==> src/rtl/spi_multi_slave_master.sv <==
// SPI mode-0 byte master driving three slaves through separate chip selects.
// Ports: clk/rst (async high), start/slave_sel/mosi_data request,
//   miso in; sclk/mosi/cs0..cs2 pins, done pulse and miso_data result out.
// Build option: define SPI_LSB_FIRST_EN to shift TX/RX LSB first.
module spi_multi_slave_master #(
  parameter int DATA_WIDTH  = 8,
  parameter int HALF_PERIOD = 2
) (
  input  logic                  clk,
  input  logic                  rst,
  input  logic                  start,
  input  logic [1:0]            slave_sel,
  input  logic [DATA_WIDTH-1:0] mosi_data,
  input  logic                  miso,
  output logic                  sclk,
  output logic                  mosi,
  output logic                  cs0,
  output logic                  cs1,
  output logic                  cs2,
  output logic                  done,
  output logic [DATA_WIDTH-1:0] miso_data
);

  localparam int HCW = (HALF_PERIOD > 1) ? $clog2(HALF_PERIOD) : 1;
  localparam int PCW = $clog2(2 * DATA_WIDTH);
  localparam logic [HCW-1:0] HC_MAX = HCW'(HALF_PERIOD - 1);
  localparam logic [PCW-1:0] PH_MAX = PCW'(2 * DATA_WIDTH - 1);

  typedef logic [DATA_WIDTH-1:0] word_t;

`ifdef SPI_LSB_FIRST_EN
  localparam int FIRST = 0;
  // TX rotates so every bit stays live; wrapped bits are never driven.
  function automatic word_t tx_shift(input word_t v);
    return {v[0], v[DATA_WIDTH-1:1]};
  endfunction
  function automatic word_t rx_shift(input word_t v, input logic b);
    return {b, v[DATA_WIDTH-1:1]};
  endfunction
`else
  localparam int FIRST = DATA_WIDTH - 1;
  function automatic word_t tx_shift(input word_t v);
    return {v[DATA_WIDTH-2:0], v[DATA_WIDTH-1]};
  endfunction
  function automatic word_t rx_shift(input word_t v, input logic b);
    return {v[DATA_WIDTH-2:0], b};
  endfunction
`endif

  typedef enum logic [1:0] {
    IDLE, SETUP, TRANSFER, FINISH
  } state_t;

  state_t          state_q, state_d;
  word_t           tx_q, tx_d;
  word_t           rx_q, rx_d;
  word_t           miso_data_q, miso_data_d;
  logic [HCW-1:0]  half_q, half_d;
  logic [PCW-1:0]  phase_q, phase_d;
  logic            sclk_q, sclk_d;
  logic            mosi_q, mosi_d;
  logic [2:0]      cs_q, cs_d;
  logic            done_q, done_d;

  always_comb begin
    state_d     = state_q;
    tx_d        = tx_q;
    rx_d        = rx_q;
    miso_data_d = miso_data_q;
    half_d      = half_q;
    phase_d     = phase_q;
    sclk_d      = sclk_q;
    mosi_d      = mosi_q;
    cs_d        = cs_q;
    done_d      = 1'b0;
    unique case (state_q)
      IDLE: begin
        // Outputs are registered on entry so SETUP already shows
        // the selected cs low and the first data bit.
        if (start && slave_sel != 2'd3) begin
          state_d = SETUP;
          tx_d    = mosi_data;
          mosi_d  = mosi_data[FIRST];
          cs_d    = ~(3'b001 << slave_sel);
        end
      end
      SETUP: begin
        state_d = TRANSFER;
        half_d  = '0;
        phase_d = '0;
        sclk_d  = 1'b0;
      end
      TRANSFER: begin
        if (half_q != HC_MAX) begin
          half_d = half_q + 1'b1;
        end else begin
          half_d  = '0;
          phase_d = phase_q + 1'b1;
          sclk_d  = ~sclk_q;
          if (!sclk_q) begin
            rx_d = rx_shift(rx_q, miso);
          end else begin
            tx_d   = tx_shift(tx_q);
            mosi_d = tx_d[FIRST];
            if (phase_q == PH_MAX) begin
              state_d     = FINISH;
              cs_d        = 3'b111;
              mosi_d      = 1'b0;
              done_d      = 1'b1;
              miso_data_d = rx_q;
            end
          end
        end
      end
      FINISH: state_d = IDLE;
      default: state_d = IDLE;
    endcase
  end

  always_ff @(posedge clk or posedge rst) begin
    if (rst) begin
      state_q     <= IDLE;
      tx_q        <= '0;
      rx_q        <= '0;
      miso_data_q <= '0;
      half_q      <= '0;
      phase_q     <= '0;
      sclk_q      <= 1'b0;
      mosi_q      <= 1'b0;
      cs_q        <= 3'b111;
      done_q      <= 1'b0;
    end else begin
      state_q     <= state_d;
      tx_q        <= tx_d;
      rx_q        <= rx_d;
      miso_data_q <= miso_data_d;
      half_q      <= half_d;
      phase_q     <= phase_d;
      sclk_q      <= sclk_d;
      mosi_q      <= mosi_d;
      cs_q        <= cs_d;
      done_q      <= done_d;
    end
  end

  assign sclk      = sclk_q;
  assign mosi      = mosi_q;
  assign cs0       = cs_q[0];
  assign cs1       = cs_q[1];
  assign cs2       = cs_q[2];
  assign done      = done_q;
  assign miso_data = miso_data_q;

endmodule

==> config.mk <==
export PLATFORM = ihp-sg13g2
export DESIGN_NAME = spi_multi_slave_master
export DESIGN_NICKNAME = d
export VERILOG_FILES = /design/src/rtl/spi_multi_slave_master.sv
export SDC_FILE = /design/constraint.sdc
export NUM_CORES = 1
export LEC_CHECK = 0
export BUFFER_PORTS_ARGS = -buffer_cell sg13g2_buf_2
export CORE_MARGIN = 24
export CORE_UTILIZATION = 50
export DETAILED_ROUTE_END_ITERATION = 16
export GPL_TIMING_DRIVEN = 0
export HOLD_SLACK_MARGIN = 0.12
export PLACE_DENSITY_LB_ADDON = 0.2
export SLEW_MARGIN = 40
export SYNTH_ARGS = -nofsm -noshare
export SYNTH_HDL_FRONTEND = slang
export SYNTH_SLANG_ARGS = --single-unit
==> constraint.sdc <==
create_clock -name clk -period 0.93 [get_ports clk]
set_input_delay 0.1395 -clock clk [delete_from_list [all_inputs] [get_ports clk]]
set_output_delay 0.1395 -clock clk [all_outputs]
set_load 0.005 [all_outputs]
## After elaboration in Yosys (flattened, before gate mapping)

Index checks and enable logic that the tools add are counted.

| storage, ports and cells | value |
|---|---|
| register bits | 37 |
| input bits | 14 |
| logic and storage cells | 63 |
| output and inout port bits | 14 |

| operators by class | value |
|---|---|
| multiplexer cells | 29 |
| add/sub/neg operators | 2 |
| shifts and indexed selects | 1 |
| bitwise logic cells | 2 |
| eq/ne operators | 9 |
| reductions and logical operators | 10 |

Operators by type and width:

| kind | count |
|---|---|
| two-way mux 8 bit | 3 |
| case mux 8 bit (2 select lines) | 1 |
| two-way mux 3 bit | 4 |
| AND reduction 4 bit | 3 |
| two-way mux 1 bit | 10 |
| inequality test 2 bit (second input constant) | 5 |
| two-way mux 2 bit | 4 |
| case mux 2 bit (4 select lines) | 1 |
| case mux 4 bit (2 select lines) | 1 |
| case mux 1 bit (2 select lines) | 3 |
| case mux 3 bit (2 select lines) | 1 |
| AND reduction 5 bit | 1 |
| adder 4 x 1 -> 4 bit (second input constant) | 1 |
| equality test 2 bit (second input constant) | 2 |
| equality test 4 bit (second input constant) | 1 |
| two-way mux 4 bit | 1 |
| nonzero test 2 bit | 2 |
| inverter 3 bit | 1 |
| AND reduction 3 bit | 1 |
| left shift 1 x 2 -> 3 bit (first input constant) | 1 |
| equality test 2 x 1 -> 1 bit (second input constant) | 1 |
| logical NOT 2 bit | 1 |
| AND reduction 2 bit | 1 |
| adder 1 bit (second input constant) | 1 |
| 2 further kinds | 2 |

## Logic depth before layout (Yosys ltp)

Gate-level depths: netlist of run 1.

| depth | value |
|---|---|
| depth after elaboration | 5 |
| gate-level depth with buffers | 6 |
| mapped depth without buffers | 4 |

## Worst setup path after synthesis of run 1

Ideal clock, no wire load.

| timing | value |
|---|---|
| path type | register to register |
| from | reg phase_q[0] |
| to | reg miso_data_q[0], in the netlist miso_data[0] |
| slack | -0.022 ns |
| period minus slack after synthesis | 0.952 ns |
| buffers on the path | 1 |
| required time | 0.808 ns |
| stages on the path, launching flop included | 5 |
| library setup time | 0.122 ns |
| arrival time | 0.830 ns |
| cell sequence | dfrbpq_1 > nand4_1 > nor4_2 > buf_8 > mux2_1 |

| on the way | value |
|---|---|
| longest elaborated chain between the ends | 2 |

Ends and longest elaborated chain:

| element | line | text |
|---|---|---|
| start, declared | 59 | `logic [PCW-1:0] phase_q, phase_d;` |
| start signal, assigned | 138 | `phase_q <= phase_d;` |
| equality test 4 bit | 105 | `if (phase_q == PH_MAX) begin` |
| AND reduction 4 bit (no line) | n/a |  |
| end signal, assigned | 136 | `miso_data_q <= miso_data_d;` |
| end, declared | 57 | `word_t miso_data_q, miso_data_d;` |

No other way between the ends.
A chain may end at the register's enable or synchronous reset.

## Worst setup path after layout of run 1

| timing | value |
|---|---|
| from | reg phase_q[2] |
| to | reg cs_q[2] |

| on the way | value |
|---|---|
| longest elaborated chain between the ends | 3 |

Ends and longest elaborated chain:

| element | line | text |
|---|---|---|
| equality test 4 bit | 105 |  |
| inequality test 2 bit (no line) | n/a |  |
| AND reduction 5 bit (no line) | n/a |  |
| end signal, assigned | 141 | `cs_q <= cs_d;` |
| end, declared | 62 | `logic [2:0] cs_q, cs_d;` |

No other way between the ends.

==> metrics.yaml, run 1 <==
firstDrtPassIters: 4
failed_checks: "setup timing"
grt_max_degree: 9
critPathTopFamily: "simple AND/OR/NAND/NOR gates"
grt_overflow: 0
globalplace.congestion: 0.4895
clockBufferDepth: 2
rows: 19
setup_viol: 15
grtUsageTotal_pct: 5.167
fin_crit_sh_pct: 115.3
io_pins: 28
p_int_mw: 4.442
fin_crit_ps: 1073
crit_fanout: 3
htreeDepth: 3
syn_inst: 137
leakage_nw: 138.0
clk_latency_ps: 220
design_area_mm2: 0.003939
crit_buf_inv: 1
cts.sinks: 37
dp_cells: 175
path_cells: "nand4_1 -> nor4_2 -> buf_1 -> a21o_2 -> mux2_1"
synth_cell_types: 25
dieHeight_um: 126.0
synth-seq-area-share_pct: 59.61
ys_ff_latch: 37
drive_gt1_share_pct: 33.66
drc_errors: 0
vias_per_cell: 6.054
cts_tree: "done"
nWellTaps: 0
syn_avg_cell_area_um2: 22.20
p_comb_share_pct: 32.1
coreArea_mm2: 0.005585
wl_mm: 5.745
antenna_cells: 0
critPathKind: "register to register"
setup_tns_ps: -1397
arrival_ps: 1180
placed_cell_area_mm2: 0.003368
antenna_found_initial: 0
setup_slack_ps: -142.6
hold_path_class: "input pin to register"
clkPwrFrac_pct: 12.5
numCtsBuffers: 9
num_vias: 1241
switching_share_pct: 23.04
slowest_stage: "nor4_2"
grt_pass1_wl_mm: 8.913
maxCapViolCount: 0
slowest_delay_ps: 200
end_kind: "register"
total_power_mw: 5.773
synth_top_cell_by_area: "dfrbpq_1"
die_w_um: 126.0
synthTopCellsByCount: "dfrbpq_1, mux2_1, inv_1"
hold_viol_final: 0
layout.cells.non_filler: 205
areaGrowthSynthToFinish_pct: 29.53
skew_ps: 3.637
drt_iter0_drc: 107
fanout_violations: 0
grt_setup_unrepaired: "yes"
netlist_area_mm2: 0.003041
cts-root-buf: "buf_4"
fillers: 237
synth_fp_nets: 151
worstSetupStartpointType: "register"
synth_flop_cell: "dfrbpq_1"
ir_drop_mv: 11.37
nets: 218
timing.slew.headroom_pct: 90.52
max_freq_mhz: 932.3
routedWlPerCell_um: 28.02
tightest_slew_ps: 237.8
first_global_vias: 1345
dp_hpwl_mm: 4.061
yosys_warnings: 1
critPathRequiredTime_ps: 1030
synth_most_common_cell: "dfrbpq_1"
final_antenna_net_count: 0
drv_slew: 0
outcome: "finished with violations"
synth_top_area_share_pct: 59.61
clk_pin_slew_worst_paths_ps: 40
io_buffers: 27
seqPwrFrac_pct: 55.4
design.die.area_mm2: 0.01587
power_density_mw_per_mm2: 1465
synth_area_leaders: "dfrbpq_1, mux2_1, o21ai_1, inv_1, a21oi_1"
p_sw_mw: 1.330
initial_utilization_pct: 54.45
==> tightest hold or removal path, stage by stage <==
cell and delay [ps]:
buf_2 70, nand2b_1 70, a22oi_1 50
==> stage by stage <==
step,setup slack [ps],utilization (%),hold WS [ps]
CTS,-98.79,69.88,133.8
detailed placement,-376.6,60.30,291.6
global route,-210.5,70.53,137.7
floorplan,7.989,-,257.5
finish,-142.6,70.53,142.6
global placement,-100.3,58.87,289.7
==> path summary, 6_finish.rpt <==
kind                                         from                     end  slack, ps  cells after the start
max                        phase_q[2]$_DFFE_PP0P_     cs_q[2]$_DFFE_PP1P_       -140                      5
min in group asynchronous                     rst  state_q[1]$_DFFE_PP0P_        240                      3
min reg2reg                   cs_q[1]$_DFFE_PP1P_     cs_q[1]$_DFFE_PP1P_        310                      2
max reg2reg                phase_q[2]$_DFFE_PP0P_     cs_q[2]$_DFFE_PP1P_       -140                      5
min                                  slave_sel[1]     cs_q[1]$_DFFE_PP1P_        140                      3
max in group asynchronous                     rst  phase_q[0]$_DFFE_PP0P_        120                      5
==> power by group through the flow <==
| stage | Combinational (mW) | Sequential, mW | Clock (mW) |
|---|---|---|---|
| 4_1_cts | 1.78 | 3.19 | 0.736 |
| 3_5_place_dp | 1.34 | 3.22 | 0 |
| 6_report | 1.86 | 3.20 | 0.720 |
| 5_1_grt | 2.00 | 3.25 | 0.815 |
| 2_1_floorplan | 1.01 | 3.13 | 0 |
| 3_3_place_gp | 1.23 | 3.18 | 0 |
==> flip-flops by register name, summed over array words and instances (netlist names) <==
signal and count:
miso_data 8, rx_q 8, tx_q 8, phase_q 4, cs_q 3, state_q 2, done 1, half_q 1
mosi 1, sclk 1
==> metal layers <==
| metal | up-vias | wire [um] | track usage [%] | part of all wire, % |
|---|---|---|---|---|
| Metal1 | 641 | - | - | - |
| Metal2 | 563 | 3150 | 13.56 | 55 |
| Metal3 | 37 | 2377 | 7.687 | 41 |
| Metal4 | 0 | 216 | 0.1172 | 3.8 |
| Metal5 | - | 0 | 0 | 0 |
==> final cells by class <==
class	instances	area (um2)	share of cell area (%)
sequential	37	1825	46.34
clock buffer	9	130.6	3.316
timing repair buffer	58	702.2	17.83
inverter	11	67.13	1.704
multi-input combinational	84	1127	28.60
buffer	3	70.76	1.796
clock inverter	3	16.33	0.4146
==> layout by cell type (no fill, tap or decap), types with 2 or more instances in the layout <==
| cell type | Yosys | layout |
|---|---|---|
| dfrbpq_2 | 0 | 7 |
| and3_1 | 2 | 2 |
| dfrbpq_1 | 37 | 30 |
| nor2_1 | 3 | 2 |
| nor3_2 | 1 | 2 |
| buf_1 | 0 | 17 |
| buf_8 | 1 | 8 |
| inv_1 | 11 | 12 |
| buf_2 | 3 | 29 |
| nand2_2 | 1 | 2 |
| buf_4 | 1 | 11 |
| nand2_1 | 7 | 6 |
| dlygate4sd3_1 | 0 | 2 |
| buf_16 | 0 | 3 |
| o21ai_1 | 9 | 9 |
| nand3_1 | 4 | 4 |
| nand2b_1 | 3 | 2 |
| mux2_1 | 34 | 34 |
| nor3_1 | 4 | 3 |
| a21oi_1 | 6 | 6 |
==> kinds of logic after synthesis <==
kind of cell           count (synthesis)  share of synthesized area (%)
flip-flops                            37                          59.61
multiplexers                          34                          20.29
AND/OR/NAND/NOR                       31                          9.785
AO/OA/AOI/OAI                         18                          5.727
buffers and inverters                 16                          4.117
XOR/XNOR                               1                         0.4773
==> timing repair <==
action	in CTS	in global routing
endpoints found under the hold margin	2	0
setup buffers	20	3
setup endpoints to repair	32	28
resized for setup	30	10
pin swaps	6	2
hold buffers	2	0
Note: power is estimated with default switching activity, not from simulation.
==> run 2: changes to the inputs <==
--- a/config.mk
+++ b/config.mk
@@ -6,7 +6,7 @@
 export NUM_CORES = 1
 export LEC_CHECK = 0
 export BUFFER_PORTS_ARGS = -buffer_cell sg13g2_buf_2
-export CORE_MARGIN = 24
+export CORE_MARGIN = 20
 export CORE_UTILIZATION = 50
 export DETAILED_ROUTE_END_ITERATION = 16
 export GPL_TIMING_DRIVEN = 0
==> metrics.yaml, run 2 (synthesis gave the netlist of run 1 again) <==
coreArea_mm2: 0.005585
hold_path_class: "input pin to register"
dp_cells: 175
dieHeight_um: 118.0
grt_overflow: 0
nets: 223
cts-root-buf: "buf_4"
final_antenna_net_count: 0
design.die.area_mm2: 0.01392
htreeDepth: 3
initial_utilization_pct: 54.45
cts.sinks: 37
total_power_mw: 5.782
fin_crit_ps: 1072
setup_tns_ps: -1954
leakage_nw: 131.6
globalplace.congestion: 0.4818
skew_ps: 5.427
ir_drop_mv: 7.701
drc_errors: 0
slowest_delay_ps: 190
maxCapViolCount: 0
num_vias: 1287
die_w_um: 118.0
worstSetupStartpointType: "register"
layout_commonest_cell: "mux2_1"
crit_fanout: 3
first_global_vias: 1366
power_density_mw_per_mm2: 1459
grtUsageTotal_pct: 5.942
drt_iter0_drc: 85
antenna_found_initial: 0
layout.cells.non_filler: 210
end_kind: "register"
routedWlPerCell_um: 27.88
post-route-util_pct: 70.96
critPathKind: "register to register"
grt_pass1_wl_mm: 8.971
grt_setup_unrepaired: "yes"
rows: 19
setup_viol: 31
wl_mm: 5.855
fanout_violations: 0
nWellTaps: 0
fin_crit_sh_pct: 115.2
max_freq_mhz: 933.0
clockBufferDepth: 2
placed_cell_area_mm2: 0.003368
firstDrtPassIters: 4
slowest_stage: "dfrbpq_2"
hold_viol_final: 0
cts_tree: "done"
dp_hpwl_mm: 3.772
failed_checks: "setup timing"
dp_slack_ps: -395.4
io_buffers: 27
grt_max_degree: 9
tightest_slew_ps: 250.1
design_area_mm2: 0.003963
drv_slew: 0
path_cells: "nand4_1 -> buf_2 -> nor4_2 -> buf_1 -> a21o_2 -> mux2_1"
clk_latency_ps: 220
setup_slack_ps: -141.8
antenna_cells: 0
areaGrowthSynthToFinish_pct: 30.31
io_pins: 28
clk_pin_slew_worst_paths_ps: 40
final_cell_mix: "mux2_1, buf_2, dfrbpq_1, buf_1, inv_1"
critPathRequiredTime_ps: 1030
numCtsBuffers: 9
vias_per_cell: 6.129
timing.slew.headroom_pct: 90.03
arrival_ps: 1170
outcome: "finished with violations"
whs_ps: 162.6
drive_gt1_share_pct: 34.29
==> run 2: cell count changes in the layout (fill, tap and decap cells not counted), sizes merged <==
cell and change:
buf +5
==> run 2: critical path, delay by kind of cell (launching register included) <==
kind / cells / cell delay, ps
simple gates: 2 / 270
buf+inv: 2 / 240
flops: 1 / 190
mux: 1 / 170
compound gates: 1 / 90
==> run 2: layout make-up <==
class	count	area, um2
sequential	37	1825
fill	254	1622
multi-input combinational	84	1138
timing repair buffer	63	723.9
clock buffer	9	130.6
inverter	11	67.13
buffer	3	61.69
clock inverter	3	16.33
==> run 2: path summary, 6_finish.rpt <==
check,startpoint,end,slack (ps),cells past startpoint
setup / recovery,phase_q[2]$_DFFE_PP0P_,cs_q[2]$_DFFE_PP1P_,-140,6
hold / removal,slave_sel[0],cs_q[0]$_DFFE_PP1P_,160,3
setup reg to reg,phase_q[2]$_DFFE_PP0P_,cs_q[2]$_DFFE_PP1P_,-140,6
hold reg to reg,miso_data[2]$_DFFE_PP0P_,miso_data[2]$_DFFE_PP0P_,320,1
max in group asynchronous,rst,phase_q[1]$_DFFE_PP0P_,90,5
min in group asynchronous,rst,tx_q[7]$_DFFE_PP0P_,250,3
==> run 2: per-layer routing <==
metal	part of all wire [%]	GRT usage, %	wire [um]	vias to the layer above
Metal5	0.48	0	28	-
Metal4	3.7	0	219	2
Metal3	40	9.243	2357	31
Metal2	55	15.29	3249	602
Metal1	-	-	-	652
==> run 2: report_power, final <==
group          total, mW  internal [mW]  switching [mW]
logic               1.88           1.12           0.766
registers           3.18           2.95           0.231
clock network      0.716          0.364           0.352
total               5.78           4.43            1.35
==> run 2: repair_timing <==
| action | 4_1_cts | 5_1_grt |
|---|---|---|
| gates resized for setup | 31 | 11 |
| pin swaps | 5 | 4 |
| hold buffers | 2 | 0 |
| setup buffers | 19 | 4 |
| endpoints found under the setup margin | 31 | 32 |
| hold endpoints to repair | 2 | 0 |
==> run 3: changes to the inputs <==
--- a/config.mk
+++ b/config.mk
@@ -11,7 +11,8 @@
 export DETAILED_ROUTE_END_ITERATION = 16
 export GPL_TIMING_DRIVEN = 0
 export HOLD_SLACK_MARGIN = 0.12
-export PLACE_DENSITY_LB_ADDON = 0.2
+export PLACE_DENSITY_LB_ADDON = 0.08
+export SKIP_LAST_GASP = 1
 export SLEW_MARGIN = 40
 export SYNTH_ARGS = -nofsm -noshare
 export SYNTH_HDL_FRONTEND = slang
==> metrics.yaml, run 3 (synthesis gave the netlist of run 1 again) <==
wl_mm: 5.584
grt_overflow: 0
drt_iter0_drc: 109
areaGrowthSynthToFinish_pct: 31.03
end_kind: "register"
power_density_mw_per_mm2: 1468
nWellTaps: 0
crit_buf_inv: 3
initial_utilization_pct: 54.45
drive_gt1_share_pct: 33.65
clk_pin_slew_worst_paths_ps: 40
clockBufferDepth: 2
cts.sinks: 37
crit_fanout: 8
fanout_violations: 0
numCtsBuffers: 9
path_cells: "nand4_1 -> buf_2 -> nor4_2 -> buf_8 -> buf_16 -> mux2_1"
outcome: "finished with violations"
hold_path_class: "input pin to register"
grt_pass1_wl_mm: 8.532
num_vias: 1222
setup_slack_ps: -132.7
design.die.area_mm2: 0.01392
tightest_slew_ps: 251.5
rows: 19
fin_crit_ps: 1063
critPathTopFamily: "buffers and inverters"
setup_tns_ps: -1746
worstSetupStartpointType: "register"
hold_viol_final: 0
first_global_vias: 1301
timing.slew.headroom_pct: 89.97
setup_viol: 20
grt_setup_unrepaired: "yes"
dp_hpwl_mm: 3.618
max_freq_mhz: 941.0
htreeDepth: 3
slowest_delay_ps: 200
slowest_stage: "dfrbpq_2"
routedWlPerCell_um: 26.85
coreArea_mm2: 0.005585
leakage_nw: 134.0
drv_slew: 0
die_w_um: 118.0
drc_errors: 0
grtUsageTotal_pct: 5.758
critPathKind: "register to register"
fin_crit_sh_pct: 114.3
vias_per_cell: 5.875
maxCapViolCount: 0
io_pins: 28
antenna_cells: 0
grt_max_degree: 9
failed_checks: "setup timing"
globalplace.congestion: 0.4732
layout_commonest_cell: "mux2_1"
cts_tree: "done"
skew_ps: 6.026
ir_drop_mv: 23.86
nets: 221
clk_latency_ps: 230
fillers: 237
io_buffers: 27
cts-root-buf: "buf_4"
firstDrtPassIters: 4
final_cell_mix: "mux2_1, buf_2, dfrbpq_1, buf_1, inv_1"
antenna_found_initial: 0
total_power_mw: 5.848
arrival_ps: 1170
critPathRequiredTime_ps: 1040
final_antenna_net_count: 0
dieHeight_um: 118.0
-- run 3: changes by cell type in the layout (fill, tap and decap cells not counted), sizes merged --
cell         delta
buf             -4
dlygate4sd3     +2
-- run 3: path summary, 6_finish.rpt --
| path | startpoint | end | slack, ps | depth (start not counted) |
|---|---|---|---|---|
| worst max-delay path | phase_q[0]$_DFFE_PP0P_ | miso_data[3]$_DFFE_PP0P_ | -130 | 6 |
| worst min-delay path | slave_sel[0] | cs_q[0]$_DFFE_PP1P_ | 160 | 3 |
| worst max register to register | phase_q[0]$_DFFE_PP0P_ | miso_data[3]$_DFFE_PP0P_ | -130 | 6 |
| worst min register to register | cs_q[1]$_DFFE_PP1P_ | cs_q[1]$_DFFE_PP1P_ | 310 | 2 |
| max in group asynchronous | rst | miso_data[0]$_DFFE_PP0P_ | 240 | 4 |
| min in group asynchronous | rst | rx_q[3]$_DFFE_PP0P_ | 350 | 3 |
-- run 3: through the flow --
stage                     util, %  worst slack [ps]  hold WS [ps]  instance area, um2  instances
final                       71.35            -132.7         164.4                3984        208
after global routing        71.35            -165.2         153.3                3984        208
after CTS                   69.79            -99.42         121.8                3897        207
after detailed placement    60.17            -412.1         293.8                3360        174
after global placement      58.87            -117.8         292.1                3288        164
after floorplan                 -             7.989         257.5                3043        137
-- run 3: what timing repair did --
action,CTS,global route
hold endpoints to repair,3,1
setup endpoints to repair,32,23
setup buffers,22,1
hold buffers,3,1
pin swaps,5,2
gates cloned,0,0
resized for setup,32,8
-- run 3: layout make-up --
type                    count  area (um2)  share of cell area [%]
multi-input cells          84        1118                   28.05
clock inverters             3       16.33                  0.4098
repair buffers             60       742.1                   18.62
plain buffers               4       85.28                   2.140
clock buffers               9       130.6                   3.279
inverters                  11       67.13                   1.685
flip-flops and latches     37        1825                   45.81
-- run 3: layer usage --
metal / GRT usage [%] / wire (um) / part of all wire (%)
Metal2: 15.26 / 3132 / 56
Metal3: 8.626 / 2387 / 43
Metal5: 0 / 0 / 0
Metal4: 0 / 65 / 1.2
-- run 3: report_power, final --
group | internal (mW) | switching [mW]
Sequential | 2.95 | 0.238
Combinational | 1.20 | 0.734
Clock | 0.364 | 0.364
-- run 3: worst reg2reg max path, stage by stage (launching register included) --
cell	delay [ps]
dfrbpq_2	200
nand4_1	100
buf_2	120
nor4_2	160
buf_8	130
buf_16	70
mux2_1	160
